===== src/rtl/fetch_stage_pkg.sv =====
// rtl/fetch_stage_pkg.sv - shared pipeline constants and types for the fetch stage
//
// Contents:
//   fetch_state_t : FSM state encoding (FETCH, FLUSH)
//   PC_INCR       : sequential PC step in bytes
//   NOP_INSTR     : canonical NOP encoding (addi x0, x0, 0)
package fetch_stage_pkg;

  typedef enum logic {
    FETCH = 1'b0,
    FLUSH = 1'b1
  } fetch_state_t;

  localparam int unsigned PC_INCR   = 4;
  localparam logic [31:0] NOP_INSTR = 32'h0000_0013;

endpackage


===== src/rtl/fetch_skid_buf.sv =====
// rtl/fetch_skid_buf.sv - one-entry pc/instr holding register for the fetch stage
//
// Ports:
//   clk, rst        : clock, asynchronous active-high reset
//   load            : capture load_pc/load_instr and set valid
//   load_pc         : PC of the instruction being captured
//   load_instr      : instruction being captured
//   clear           : drop the held entry (pop or flush); wins over load
//   valid           : an entry is held
//   pc, instr       : the held entry
module fetch_skid_buf
  import fetch_stage_pkg::*;
#(
  parameter int XLEN = 32
) (
  input  logic            clk,
  input  logic            rst,
  input  logic            load,
  input  logic [XLEN-1:0] load_pc,
  input  logic [XLEN-1:0] load_instr,
  input  logic            clear,
  output logic            valid,
  output logic [XLEN-1:0] pc,
  output logic [XLEN-1:0] instr
);

  always_ff @(posedge clk or posedge rst) begin
    if (rst) begin
      valid <= 1'b0;
      pc    <= '0;
      instr <= XLEN'(NOP_INSTR);
    end else if (clear) begin
      valid <= 1'b0;
    end else if (load) begin
      valid <= 1'b1;
      pc    <= load_pc;
      instr <= load_instr;
    end
  end

endmodule


===== src/rtl/fetch_stage.sv =====
// rtl/fetch_stage.sv - instruction fetch stage with IF/ID register, skid entry and redirect flush
//
// Parameters:
//   XLEN      : address / instruction width
//   RESET_PC  : PC loaded on reset
// Ports:
//   clk, rst          : clock, asynchronous active-high reset
//   stall             : hold the IF/ID register (hazard unit)
//   redirect_valid    : branch/jump taken this cycle, target on redirect_pc
//   imem_req/addr     : instruction memory request, held stable until imem_ack
//   imem_ack/rdata    : request complete with fetched instruction (may ack in the req cycle)
//   if_id_valid/pc/instr : IF/ID pipeline register
module fetch_stage
  import fetch_stage_pkg::*;
#(
  parameter int              XLEN     = 32,
  parameter logic [XLEN-1:0] RESET_PC = '0
) (
  input  logic            clk,
  input  logic            rst,
  input  logic            stall,
  input  logic            redirect_valid,
  input  logic [XLEN-1:0] redirect_pc,
  output logic            imem_req,
  output logic [XLEN-1:0] imem_addr,
  input  logic            imem_ack,
  input  logic [XLEN-1:0] imem_rdata,
  output logic            if_id_valid,
  output logic [XLEN-1:0] if_id_pc,
  output logic [XLEN-1:0] if_id_instr
);

  fetch_state_t    state;
  logic [XLEN-1:0] pc;
  // Address of the request that was in flight when a redirect arrived;
  // it must stay on the bus until the memory completes it.
  logic [XLEN-1:0] flush_addr;

  logic            skid_valid;
  logic [XLEN-1:0] skid_pc;
  logic [XLEN-1:0] skid_instr;
  logic            skid_load;
  logic            skid_clear;
  logic            hs;
  logic            fetch_hs;

  // While FETCH holds a skid entry there is nowhere to put another
  // instruction, so the request is withheld until the entry drains.
  assign imem_req  = !rst && ((state == FLUSH) || !skid_valid);
  assign imem_addr = (state == FLUSH) ? flush_addr : pc;

  assign hs       = imem_req && imem_ack;
  // Only a completion in FETCH carries a usable instruction; FLUSH data is stale.
  assign fetch_hs = hs && (state == FETCH);

  // A fetch request is only issued with the skid empty, so a stalled
  // completion always has room.
  assign skid_load  = fetch_hs && stall && !redirect_valid;
  assign skid_clear = redirect_valid || (!stall && skid_valid);

  fetch_skid_buf #(
    .XLEN(XLEN)
  ) u_skid (
    .clk       (clk),
    .rst       (rst),
    .load      (skid_load),
    .load_pc   (pc),
    .load_instr(imem_rdata),
    .clear     (skid_clear),
    .valid     (skid_valid),
    .pc        (skid_pc),
    .instr     (skid_instr)
  );

  always_ff @(posedge clk or posedge rst) begin
    if (rst) begin
      state       <= FETCH;
      pc          <= RESET_PC;
      flush_addr  <= RESET_PC;
      if_id_valid <= 1'b0;
      if_id_pc    <= '0;
      if_id_instr <= '0;
    end else begin
      // PC and FSM
      if (redirect_valid) begin
        pc <= redirect_pc;
        if (imem_req && !imem_ack) begin
          // Request still in flight: wait it out in FLUSH. A redirect
          // already in FLUSH keeps the original stale address.
          state <= FLUSH;
          if (state == FETCH) begin
            flush_addr <= pc;
          end
        end else begin
          state <= FETCH;
        end
      end else if (hs) begin
        if (state == FETCH) begin
          pc <= pc + XLEN'(PC_INCR);
        end
        state <= FETCH;
      end

      // IF/ID register
      if (redirect_valid) begin
        if_id_valid <= 1'b0;
      end else if (!stall) begin
        if (skid_valid) begin
          if_id_valid <= 1'b1;
          if_id_pc    <= skid_pc;
          if_id_instr <= skid_instr;
        end else if (fetch_hs) begin
          if_id_valid <= 1'b1;
          if_id_pc    <= pc;
          if_id_instr <= imem_rdata;
        end else begin
          if_id_valid <= 1'b0;
        end
      end
    end
  end

endmodule


===== config.mk =====
export PLATFORM = asap7
export DESIGN_NAME = fetch_stage
export DESIGN_NICKNAME = d
export VERILOG_FILES = /design/src/rtl/fetch_stage_pkg.sv /design/src/rtl/fetch_skid_buf.sv /design/src/rtl/fetch_stage.sv
export SDC_FILE = /design/constraint.sdc
export NUM_CORES = 1
export LEC_CHECK = 0
export BUFFER_PORTS_ARGS = -buffer_cell BUFx2_ASAP7_75t_R
export CAP_MARGIN = 20
export CELL_PAD_IN_SITES_DETAIL_PLACEMENT = 1
export CELL_PAD_IN_SITES_GLOBAL_PLACEMENT = 1
export CORE_MARGIN = 1
export CORE_UTILIZATION = 47
export CORNER = BC
export DETAILED_ROUTE_END_ITERATION = 8
export GPL_ROUTABILITY_DRIVEN = 1
export PLACE_DENSITY_LB_ADDON = 0.1
export SLEW_MARGIN = 40
export SYNTH_ARGS = -nofsm -noshare
export SYNTH_HDL_FRONTEND = slang
export SYNTH_HIERARCHICAL = 1
export SYNTH_MINIMUM_KEEP_SIZE = 0
export SYNTH_SLANG_ARGS = --single-unit

===== constraint.sdc =====
# times in ps, capacitances in fF
create_clock -name clk -period 662 [get_ports clk]
set_input_delay 132.4 -clock clk [delete_from_list [all_inputs] [get_ports clk]]
set_output_delay 132.4 -clock clk [all_outputs]
set_load 0.5 [all_outputs]

Word level (Yosys, flattened, before mapping)
Index checks and enable logic that the tools add are counted.
{ "totals": {"elab_cells": 54, "inputBits": 69, "register_bits": 195} }
{ "classes": {"addsub": 1, "n_reduce_logical": 21, "muxes": 17, "bitwise": 4, "eq_ne": 2} }
{ "op_table": {"columns": ["cell", "n"], "rows": [
  ["two-way mux 32 bit", 8],
  ["adder 32 x 3 -> 32 bit (second input constant)", 1],
  ["two-way mux 1 bit", 9],
  ["logical AND 1 bit", 7],
  ["AND reduction 2 bit", 3],
  ["nonzero test 2 bit", 3],
  ["zero test 1 bit", 5],
  ["inverter 1 bit", 4],
  ["AND reduction 3 bit", 1],
  ["logical OR 1 bit", 2],
  ["inequality test 2 x 1 -> 1 bit (second input constant)", 1],
  ["inequality test 2 bit (second input constant)", 1]
]} }

Depth between registers and ports, before layout
Gate-level depths: netlist (run 1).
{ "depth": {"depth_word": 9, "depth_mapped": 10, "ltp_nobuf": 7} }

Modules after synthesis
The synthesis (run 1) kept the hierarchy.
{ "by_module_without_submodules": {"columns": ["mod", "area_each_um2", "instances", "cells_per_inst", "seq_area_each_um2"], "rows": [
  ["fetch_stage", 107.732, 1, 794, 49.280],
  ["fetch_skid_buf", 42.996, 1, 283, 24.640]
]} }

Worst setup path after synthesis (run 1)
Ideal clock, no wire load.
{ "synth_timing": {"path_type": "in2out", "from": "input rst", "to": "output imem_req", "arrival_ps": 474.9, "n_path_buf": 1, "setup_slack_ps": 54.7, "path_stages": 3, "cell_sequence": "INVx1 > OA21x2 > BUFx2"} }
{ "synth_via": {"elab_chain_cells": 2} }
{ "synth_rtl": {"columns": ["element", "line", "source"], "rows": [
  ["start: declaration", "fetch_stage.sv:20", "input logic rst,"],
  ["zero test 1 bit (no source line)", null, null],
  ["logical AND 1 bit", "fetch_stage.sv:49", "assign imem_req = !rst && ((state == FLUSH) || !skid_valid);"],
  ["end: declaration", "fetch_stage.sv:24", "output logic imem_req,"]
]} }
No other way between the ends.

Final worst setup path (run 1)
{ "layout_timing": {"from": "register state", "to": "output imem_addr[18]"} }
{ "layout_via": {"elab_chain_cells": 1} }
{ "layout_rtl": {"columns": ["element", "line", "source"], "rows": [
  ["start: declaration", "fetch_stage.sv:33", "fetch_state_t state;"],
  ["start signal: assignment", "fetch_stage.sv:77", "state <= FETCH;"],
  ["start signal: assignment", "fetch_stage.sv:90", "state <= FLUSH;"],
  ["start signal: assignment", "fetch_stage.sv:95", "state <= FETCH;"],
  ["two-way mux 32 bit", "fetch_stage.sv:50", "assign imem_addr = (state == FLUSH) ? flush_addr : pc;"],
  ["end: declaration", "fetch_stage.sv:25", "output logic [XLEN-1:0] imem_addr,"]
]} }
No other way between the ends.

==> run metrics, run 1 <==
status completed; setup violators final 0; routability congestion estimate 0.5246; required time reported for the critical path endpoint 530 ps; share of power burned in registers 46.2%; final sum of negative setup slack 0 ps; buffering stage count on the worst path with inverters included 3; path length in cells of the critical path 5; cell type group with the largest total delay on the critical path buffers and inverters; Overall Global Routing Usage 10.50%; final critical-path share of the clock period 55.61%; TritonCTS sink count 195; Post-CTS Setup Inserts 0; transition time at the pin with the least slew margin 154.2 ps; CTS Buf Count 17; sum of overflow across all layers after global routing 0; part of the power in combinational logic 27.4%; largest vdd supply drop 2292 uV; largest fanout on the critical path 26; leak pwr 90.31 nW; post-route total power 1.369 mW; vertical die dimension 19.91 um; number of pins with negative max-slew slack in the final report 0; CTS max path bufs 2; Max Clock Freq 2716 MHz; clk slew on worst S/H paths 16 ps; hold path cells 1; post-synthesis to final-layout area growth 18.84%; number of cell instances on the worst register-to-register path 7; Yosys cell types 31; Die X-Extent 19.91 um; leading cell types in the layout, fill and taps excluded INVx1_ASAP7_75t_R (200), DFFASRHQNx1_ASAP7_75t_R (195), TIEHIx1_ASAP7_75t_R (195), BUFx2_ASAP7_75t_R (166), OA21x2_ASAP7_75t_R (99); total I/O pin count 167; Tightest Hold Check Type reg -> reg; net switching share of the total power 32.28%; estimated wirelength of the detail-placed design 2.250 mm; Pwr per Cell Area 7644 nW/um2; Gate Count Post-Synth 1,077; post-route clock skew 5.784 ps; total of fill cells in the finished design 2,328; Yosys top cell area share 49.04%; maximum number of pins on one net before global-route repair 68; count of input and output buffers 166; DRT M2 WL 1.308 mm; commonest non-fill, non-tap cell in the layout INVx1_ASAP7_75t_R; vias in the first global route 10,220; starting density of the core 47.32%; Detailed Route Iter0 Violations 285; share of the yosys chip area belonging to registers 49.04%; type of the worst setup path reg -> out; CTS root buffer BUFx4_ASAP7_75t_R; Internal Pwr Total 0.9273 mW; Cell Chain, Critical Path INVx2 > BUFx16f > NAND2x1 > OA21x2 > BUFx2; cell with the largest stage delay on the worst path DFFASRHQNx1_ASAP7_75t_R; relative slew slack 51.80%; number of max-cap violations 0; CTS tree done; detailed-route vias per instance 6.939; total number of vias 10,740; die footprint 396.3 um2; delay of the slowest cell on the worst path 49 ps; power dissipated by switching net loads 0.4420 mW; Antenna Diode Count 0; library cell occupying the most area in the post-synthesis netlist DFFASRHQNx1_ASAP7_75t_R; leading post-synthesis cells by cell area DFFASRHQNx1_ASAP7_75t_R (49%), OA21x2_ASAP7_75t_R (6.7%), INVx1_ASAP7_75t_R (5.9%); hold violation count in the final report 0; first-pass GRT wire length 5.280 mm; post-detailed-route count of antenna-violating nets 0; synthesized area divided by synthesized cell count 0.1400 um2; Yosys reg bits 195; post-CTS sizing 0; drt first pass iters 4; highest metal layer used by the detailed router M5; Wirelength per Cell 2.176 um; element type at the critical path start flip-flop; Layout Nets 1,471; part of the power in the clock network 26.4%; RSZ-0062 raised after global routing no; standard cell core area 318.5 um2; M4 WL 345 um; kind of end point of the critical path output pin; H-tree Lvls 4; fraction of final layout cells sized beyond drive strength 1 32.08%; DRC Markers 0; number of core rows 66; number of buffers inserted by hold repair at cts 0; M3 WL 1.618 mm; clock latency of the later-clocked register in the worst-skew pair 66 ps; overall routed net length 3.367 mm; crit path time final 368.1 ps; data arrival time at the worst-slack endpoint 236 ps; number of warnings printed during yosys synthesis 33; Mapped Area 150.7 um2
==> logic make-up (layout without fill, tap and decap cells) <==
| group | count (synthesis) | in the layout | synth area share (%) |
|---|---|---|---|
| AO/OA/AOI/OAI | 304 | 304 | 21.60 |
| buffers and inverters | 281 | 426 | 10.75 |
| AND/OR/NAND/NOR | 274 | 274 | 16.32 |
| flip-flops | 195 | 195 | 49.04 |
| XOR/XNOR | 21 | 21 | 2.234 |
| other | 2 | 195 | 0.05804 |
==> power groups by stage <==
| stage | clock network [mW] | registers [mW] | logic, mW |
|---|---|---|---|
| 2_1_floorplan | 0 | 0.634 | 0.271 |
| 3_3_place_gp | 0 | 0.642 | 0.364 |
| 3_5_place_dp | 0 | 0.643 | 0.373 |
| 4_1_cts | 0.363 | 0.634 | 0.375 |
| 5_1_grt | 0.377 | 0.640 | 0.399 |
| 6_report | 0.361 | 0.633 | 0.375 |
==> through the flow <==
step / std cells / util, % / cell area [um2] / setup slack [ps] / hold WS [ps]
after floorplan: 1270 / - / 159.2 / 54.71 / 38.04
after global placement: 1503 / 53.05 / 169.0 / 253.3 / 39.14
after detailed placement: 1509 / 53.67 / 170.9 / 269.8 / 39.52
after CTS: 1541 / 55.67 / 177.3 / 294.5 / 39.75
after global routing: 1547 / 56.24 / 179.1 / 284.0 / 40.78
final: 1547 / 56.24 / 179.1 / 293.9 / 39.29
==> worst reg2reg max path: cells and delay by family, from the launching register on <==
kind                   cells  stage delay [ps]
buffers and inverters      3              116
AND/OR/NAND/NOR            1               20
AO/OA/AOI/OAI              3              127
flip-flops                 1               50
==> flip-flops by register name, summed over array words and instances (netlist names) <==
signal	count
flush_addr	32
u_skid/instr	32
if_id_pc	32
u_skid/valid	1
state	1
if_id_instr	32
pc	32
if_id_valid	1
u_skid/pc	32
==> layout make-up <==
class                      count  area (um2)  area share, %
timing repair buffer         187       16.56          9.246
tap                          132       3.849          2.149
multi-input combinational    599       60.67          33.87
sequential                   195       73.92          41.27
clock inverter                13       2.668          1.489
inverter                     207       9.215          5.144
clock buffer                  19       3.718          2.076
tie                          195       8.529          4.762
==> path summary, 6_finish.rpt <==
kind	from	to	slack, ps
worst min register to register	if_id_instr[7]	if_id_instr[7]	39
worst max register to register	state	if_id_instr[12]	334
min in group asynchronous	rst	pc[13]	71
worst min-delay path	if_id_instr[7]	if_id_instr[7]	39
worst max-delay path	state	imem_addr[18]	294
max in group asynchronous	rst	u_skid/instr[4]	489
==> per-layer routing <==
layer  GRT usage, %  up-vias
M1                -     3928
M2            25.14     6085
M3            20.98      627
M4            3.174       95
M5            2.229        0
M6                0        0
M7                0        -
==> synthesized netlist by cell type (all sizes together) <==
master	number
INV	207
DFFASRHQN	195
OA21	99
NAND2	98
OR3	78
BUF	74
OA211	67
AOI21	65
AO21	61
NOR2	37
AND2	27
XNOR2	21
OR4	18
OAI21	8
OR5	6
AND3	5
OR2	5
AOI221	2
TIEHI	2
AO31	1
AOI22	1
No activity file was read; power rests on OpenSTA's default activity.
==> run 2: changes to the inputs <==
==> constraint.sdc (replaced) <==
# times in ps, capacitances in fF
create_clock -name clk -period 340 [get_ports clk]
set_input_delay 68 -clock clk [delete_from_list [all_inputs] [get_ports clk]]
set_output_delay 68 -clock clk [all_outputs]
set_load 0.5 [all_outputs]
==> run 2 against run 1 <==
Worst hold slack got worse by 25 ps. Cell area shrank 1.7%. Critical path type unchanged. Combinational power grew 93%. Sequential share of layout area grew 0.72 points. Clock power rose by 91%.
==> run metrics, run 2 (synthesized netlist as in run 1, its figures left out) <==
status completed; RSZ-0062 raised after global routing no; number of core rows 66; first element of the critical path state; CTS root buffer BUFx4_ASAP7_75t_R; Tightest Hold Check Type in -> reg; setup violators final 0; post-CTS sizing 0; post-detailed-route count of antenna-violating nets 0; commonest non-fill, non-tap cell in the layout INVx1_ASAP7_75t_R; DRC Markers 0; detailed-route vias per instance 6.963; Cell Count Post-Placement 1,515; first-pass GRT wire length 5.279 mm; capture point of the worst path imem_addr[28]; Post-Route Hold Slack 14.43 ps; fraction of final layout cells sized beyond drive strength 1 32.13%; TritonCTS sink count 195; reg-to-reg critical path endpoint pc[23]; relative slew slack 46.62%; CTS tree done; estimated wirelength of the detail-placed design 2.246 mm; Die X-Extent 19.91 um; number of max-cap violations 0; leak pwr 87.12 nW; hold violation count in the final report 0; Post-CTS Setup Inserts 0; Detailed Route Iter0 Violations 196; Overall Global Routing Usage 10.45%; M3 WL 1.627 mm; vias in the first global route 10,310; number of buffers inserted by hold repair at cts 0; transition time at the pin with the least slew margin 170.8 ps; element type at the critical path start flip-flop; kind of end point of the critical path output pin; type of the worst setup path reg -> out; number of cell instances on the worst register-to-register path 5; required time reported for the critical path endpoint 272 ps; post-route clock skew 6.533 ps; overall routed net length 3.385 mm; total of fill cells in the finished design 2,298; maximum number of pins on one net before global-route repair 131; largest fanout on the critical path 65; Wirelength per Cell 2.187 um; post-synthesis to final-layout area growth 16.81%; H-tree Lvls 4; die footprint 396.3 um2; M4 WL 304 um; Layout Nets 1,473; vertical die dimension 19.91 um; largest vdd supply drop 4603 uV; CTS Buf Count 17; crit path time final 332.1 ps; clock latency of the later-clocked register in the worst-skew pair 66 ps; minimum setup slack after placement 67.73 ps; CTS max path bufs 2; count of input and output buffers 166; Antenna Diode Count 0; total I/O pin count 167; routability congestion estimate 0.5302; clk slew on worst S/H paths 18 ps; Pwr per Cell Area 14,990 nW/um2; leading cell types in the layout, fill and taps excluded INVx1_ASAP7_75t_R (200), DFFASRHQNx1_ASAP7_75t_R (195), TIEHIx1_ASAP7_75t_R (195), BUFx2_ASAP7_75t_R (170), OA21x2_ASAP7_75t_R (99); final sum of negative setup slack 0 ps; standard cell core area 318.5 um2; DRT M2 WL 1.359 mm; Reg-to-Reg Start pc[2]; total number of vias 10,780; data arrival time at the worst-slack endpoint 264 ps; area of the multi-input gates 60.57 um2; final critical-path share of the clock period 97.69%; number of pins with negative max-slew slack in the final report 0; Max Clock Freq 3011 MHz; drt first pass iters 4; reg2reg setup slack 66 ps; final instance count without filler cells 1,548; highest metal layer used by the detailed router M5; Worst Setup Slack, final 7.855 ps; total area of sequential cells 73.92 um2; sum of overflow across all layers after global routing 0; post-route total power 2.640 mW; starting density of the core 47.32%
run 2: cell types whose count changed in the layout (fill, tap and decap cells not counted), moves of 2 or more:
cell                      change
BUFx12f_ASAP7_75t_R           -3
CKINVDCx5p33_ASAP7_75t_R      -2
INVx4_ASAP7_75t_R             +2
CKINVDCx6p67_ASAP7_75t_R      -4
INVx5_ASAP7_75t_R             -2
BUFx2_ASAP7_75t_R             +4
BUFx6f_ASAP7_75t_R            +7
BUFx3_ASAP7_75t_R             +5
BUFx16f_ASAP7_75t_R           -7
BUFx12_ASAP7_75t_R            +2
run 2: power by group:
group | internal [mW] | switching [mW] | leakage (nW)
logic | 0.382 | 0.341 | 59.4
registers | 1.08 | 0.148 | 23.2
clock network | 0.369 | 0.320 | 4.53
run 2: per-layer routing:
metal  vias up  GRT usage (%)
M1        3931              -
M2        6192          25.39
M3         560          21.15
M4          96          2.466
M5           0          2.177
M6           0              0
M7           -              0
run 2: worst min-delay path by stage:
| stage | cells past startpoint | end | start | slack (ps) |
|---|---|---|---|---|
| global placement | 1 | if_id_pc[20] | if_id_pc[20] | 39 |
| finish | 2 | pc[15] | redirect_pc[15] | 14 |
| global route | 2 | pc[15] | redirect_pc[15] | 11 |
| detailed placement | 1 | if_id_instr[6] | if_id_instr[6] | 39 |
| floorplan | 1 | if_id_pc[29] | if_id_pc[29] | 38 |
| CTS | 2 | pc[15] | redirect_pc[15] | 13 |
run 2: area by class of cell:
cell class	count	share of cell area, %
multi-input cells	599	34.40
clock inverters	6	0.2981
clock buffers	25	2.542
well taps	132	2.186
inverters	207	5.234
flip-flops and latches	195	41.98
tie cells	195	4.844
repair buffers	189	8.513
run 2: critical path, cell delays in order (launching register included):
cell and delay, ps:
DFFASRHQNx1_ASAP7_75t_R 49, INVx2_ASAP7_75t_R 8, BUFx3_ASAP7_75t_R 52, NAND2x1_ASAP7_75t_R 30, OA21x2_ASAP7_75t_R 20, BUFx2_ASAP7_75t_R 14
run 2: per-stage QoR:
step | util (%) | cell area (um2)
floorplan | - | 159.2
global placement | 53.51 | 170.4
detailed placement | 53.51 | 170.4
CTS | 55.08 | 175.4
global route | 55.28 | 176.1
finish | 55.28 | 176.1
==> run 3: changes to the inputs <==
--- a/config.mk
+++ b/config.mk
@@ -10,7 +10,7 @@
 export CELL_PAD_IN_SITES_DETAIL_PLACEMENT = 1
 export CELL_PAD_IN_SITES_GLOBAL_PLACEMENT = 1
 export CORE_MARGIN = 1
-export CORE_UTILIZATION = 47
+export CORE_UTILIZATION = 50
 export CORNER = BC
 export DETAILED_ROUTE_END_ITERATION = 8
 export GPL_ROUTABILITY_DRIVEN = 1
==> constraint.sdc (replaced) <==
# times in ps, capacitances in fF
create_clock -name clk -period 430 [get_ports clk]
set_input_delay 86 -clock clk [delete_from_list [all_inputs] [get_ports clk]]
set_output_delay 86 -clock clk [all_outputs]
set_load 0.5 [all_outputs]
==> run 3 against run 2 <==
Worst setup slack better by 53 ps. Critical path depth is the same. Worst hold slack improved by 19 ps. Clock power decreased by 17%. First-iteration DRC count up 21%. Global-route usage grew 0.69 points.
==> run metrics, run 3 (synthesized netlist as in run 1, its figures left out) <==
leading cell types in the layout, fill and taps excluded INVx1_ASAP7_75t_R (200), DFFASRHQNx1_ASAP7_75t_R (195), TIEHIx1_ASAP7_75t_R (195), BUFx2_ASAP7_75t_R (167), OA21x2_ASAP7_75t_R (99); post-route clock skew 5.467 ps; relative slew slack 44.19%; standard cell core area 299.5 um2; type of the worst setup path reg -> out; post-detailed-route count of antenna-violating nets 0; estimated wirelength of the detail-placed design 2.259 mm; CTS root buffer BUFx4_ASAP7_75t_R; status completed; Tightest Hold Check Type in -> reg; delay of the slowest cell on the worst path 50 ps; detailed-route vias per instance 7.086; setup violators final 0; commonest non-fill, non-tap cell in the layout INVx1_ASAP7_75t_R; Detailed Route Iter0 Violations 238; drt first pass iters 4; Overall Global Routing Usage 11.14%; CTS tree done; total number of vias 10,910; crit path time final 369.6 ps; die footprint 374.9 um2; final sum of negative setup slack 0 ps; starting density of the core 50.32%; Post-Route Hold Slack 33.21 ps; RSZ-0062 raised after global routing no; clock latency of the later-clocked register in the worst-skew pair 65 ps; total I/O pin count 167; post-CTS sizing 0; kind of end point of the critical path output pin; vertical die dimension 19.36 um; sum of overflow across all layers after global routing 0; overall routed net length 3.416 mm; DRC Markers 0; count of input and output buffers 166; element type at the critical path start flip-flop; number of core rows 64; leak pwr 86.82 nW; maximum number of pins on one net before global-route repair 131; transition time at the pin with the least slew margin 178.6 ps; part of the power in combinational logic 27.0%; first-pass GRT wire length 5.295 mm; cell with the largest stage delay on the worst path BUFx3_ASAP7_75t_R; Antenna Diode Count 0; required time reported for the critical path endpoint 344 ps; clk slew on worst S/H paths 16 ps; Post-CTS Setup Inserts 0; vias in the first global route 10,180; Die X-Extent 19.36 um; hold violation count in the final report 0; part of the power in the clock network 27.0%; Layout Nets 1,467; number of buffers inserted by hold repair at cts 0; Max Clock Freq 2706 MHz; number of max-cap violations 0; H-tree Lvls 4; post-synthesis to final-layout area growth 16.93%; final critical-path share of the clock period 85.95%; fraction of final layout cells sized beyond drive strength 1 31.89%; Internal Pwr Total 1.451 mW; Pwr per Cell Area 11,990 nW/um2; post-route total power 2.112 mW; routability congestion estimate 0.5241; power dissipated by switching net loads 0.6611 mW; final core occ 58.84%; TritonCTS sink count 195; largest fanout on the critical path 36; Wirelength per Cell 2.220 um; number of pins with negative max-slew slack in the final report 0; DRT M2 WL 1.297 mm; share of power burned in registers 46.1%; Cell Chain, Critical Path INVx2 > BUFx3 > NAND2x1 > OA21x2 > BUFx2; CTS Buf Count 17; M3 WL 1.703 mm; CTS max path bufs 2; net switching share of the total power 31.30%; M4 WL 321 um; data arrival time at the worst-slack endpoint 284 ps; largest vdd supply drop 3411 uV
==> run 3: final timing paths <==
check	to	slack, ps	start	cells after the start
max	imem_addr[4]	60	state	5
min	pc[15]	33	redirect_pc[15]	2
max reg2reg	pc[23]	119	state	6
min reg2reg	if_id_instr[7]	39	if_id_instr[7]	1
max in group asynchronous	if_id_instr[27]	312	rst	3
min in group asynchronous	u_skid/pc[14]	39	rst	2
==> run 3: metrics by stage <==
stage	worst slack, ps	std cells	instance area, um2
after floorplan	47.42	1270	159.2
after global placement	119.0	1504	169.6
after detailed placement	117.8	1507	170.3
after CTS	61.24	1539	176.2
after global routing	47.79	1539	176.2
final	60.43	1539	176.2
==> run 3: per-layer routing <==
| layer | track usage, % | up-vias | part of all wire [%] |
|---|---|---|---|
| M7 | 0 | - | 0 |
| M6 | 0 | 0 | 0 |
| M2 | 26.34 | 6229 | 38 |
| M5 | 2.350 | 0 | 2.8 |
| M3 | 23.18 | 659 | 50 |
| M1 | - | 3920 | - |
| M4 | 2.567 | 98 | 9.4 |
==> run 3: cell type report <==
cell class                      instances  area [um2]
Tie cell                              195       8.529
Clock inverter                         10       1.618
Timing Repair Buffer                  183       14.35
Multi-Input combinational cell        599       60.57
Fill cell                            2250       123.3
Inverter                              207       9.215
Clock buffer                           22       4.316
Tap cell                              128       3.732
Sequential cell                       195       73.92
==> run 3: power by group through the flow <==
| stage | registers, mW | clock network (mW) | logic [mW] |
|---|---|---|---|
| 2_1_floorplan | 0.973 | 0 | 0.417 |
| 3_3_place_gp | 0.986 | 0 | 0.560 |
| 3_5_place_dp | 0.988 | 0 | 0.571 |
| 4_1_cts | 0.974 | 0.575 | 0.574 |
| 5_1_grt | 0.982 | 0.593 | 0.604 |
| 6_report | 0.973 | 0.569 | 0.570 |
==> run 3: worst max-delay path: cells and delay by family (launching register included) <==
kind	cells	cell delay [ps]
DFF	1	49
AOI/OAI and AO/OA	1	20
and+or+nand+nor	1	24
buffers and inverters	3	104
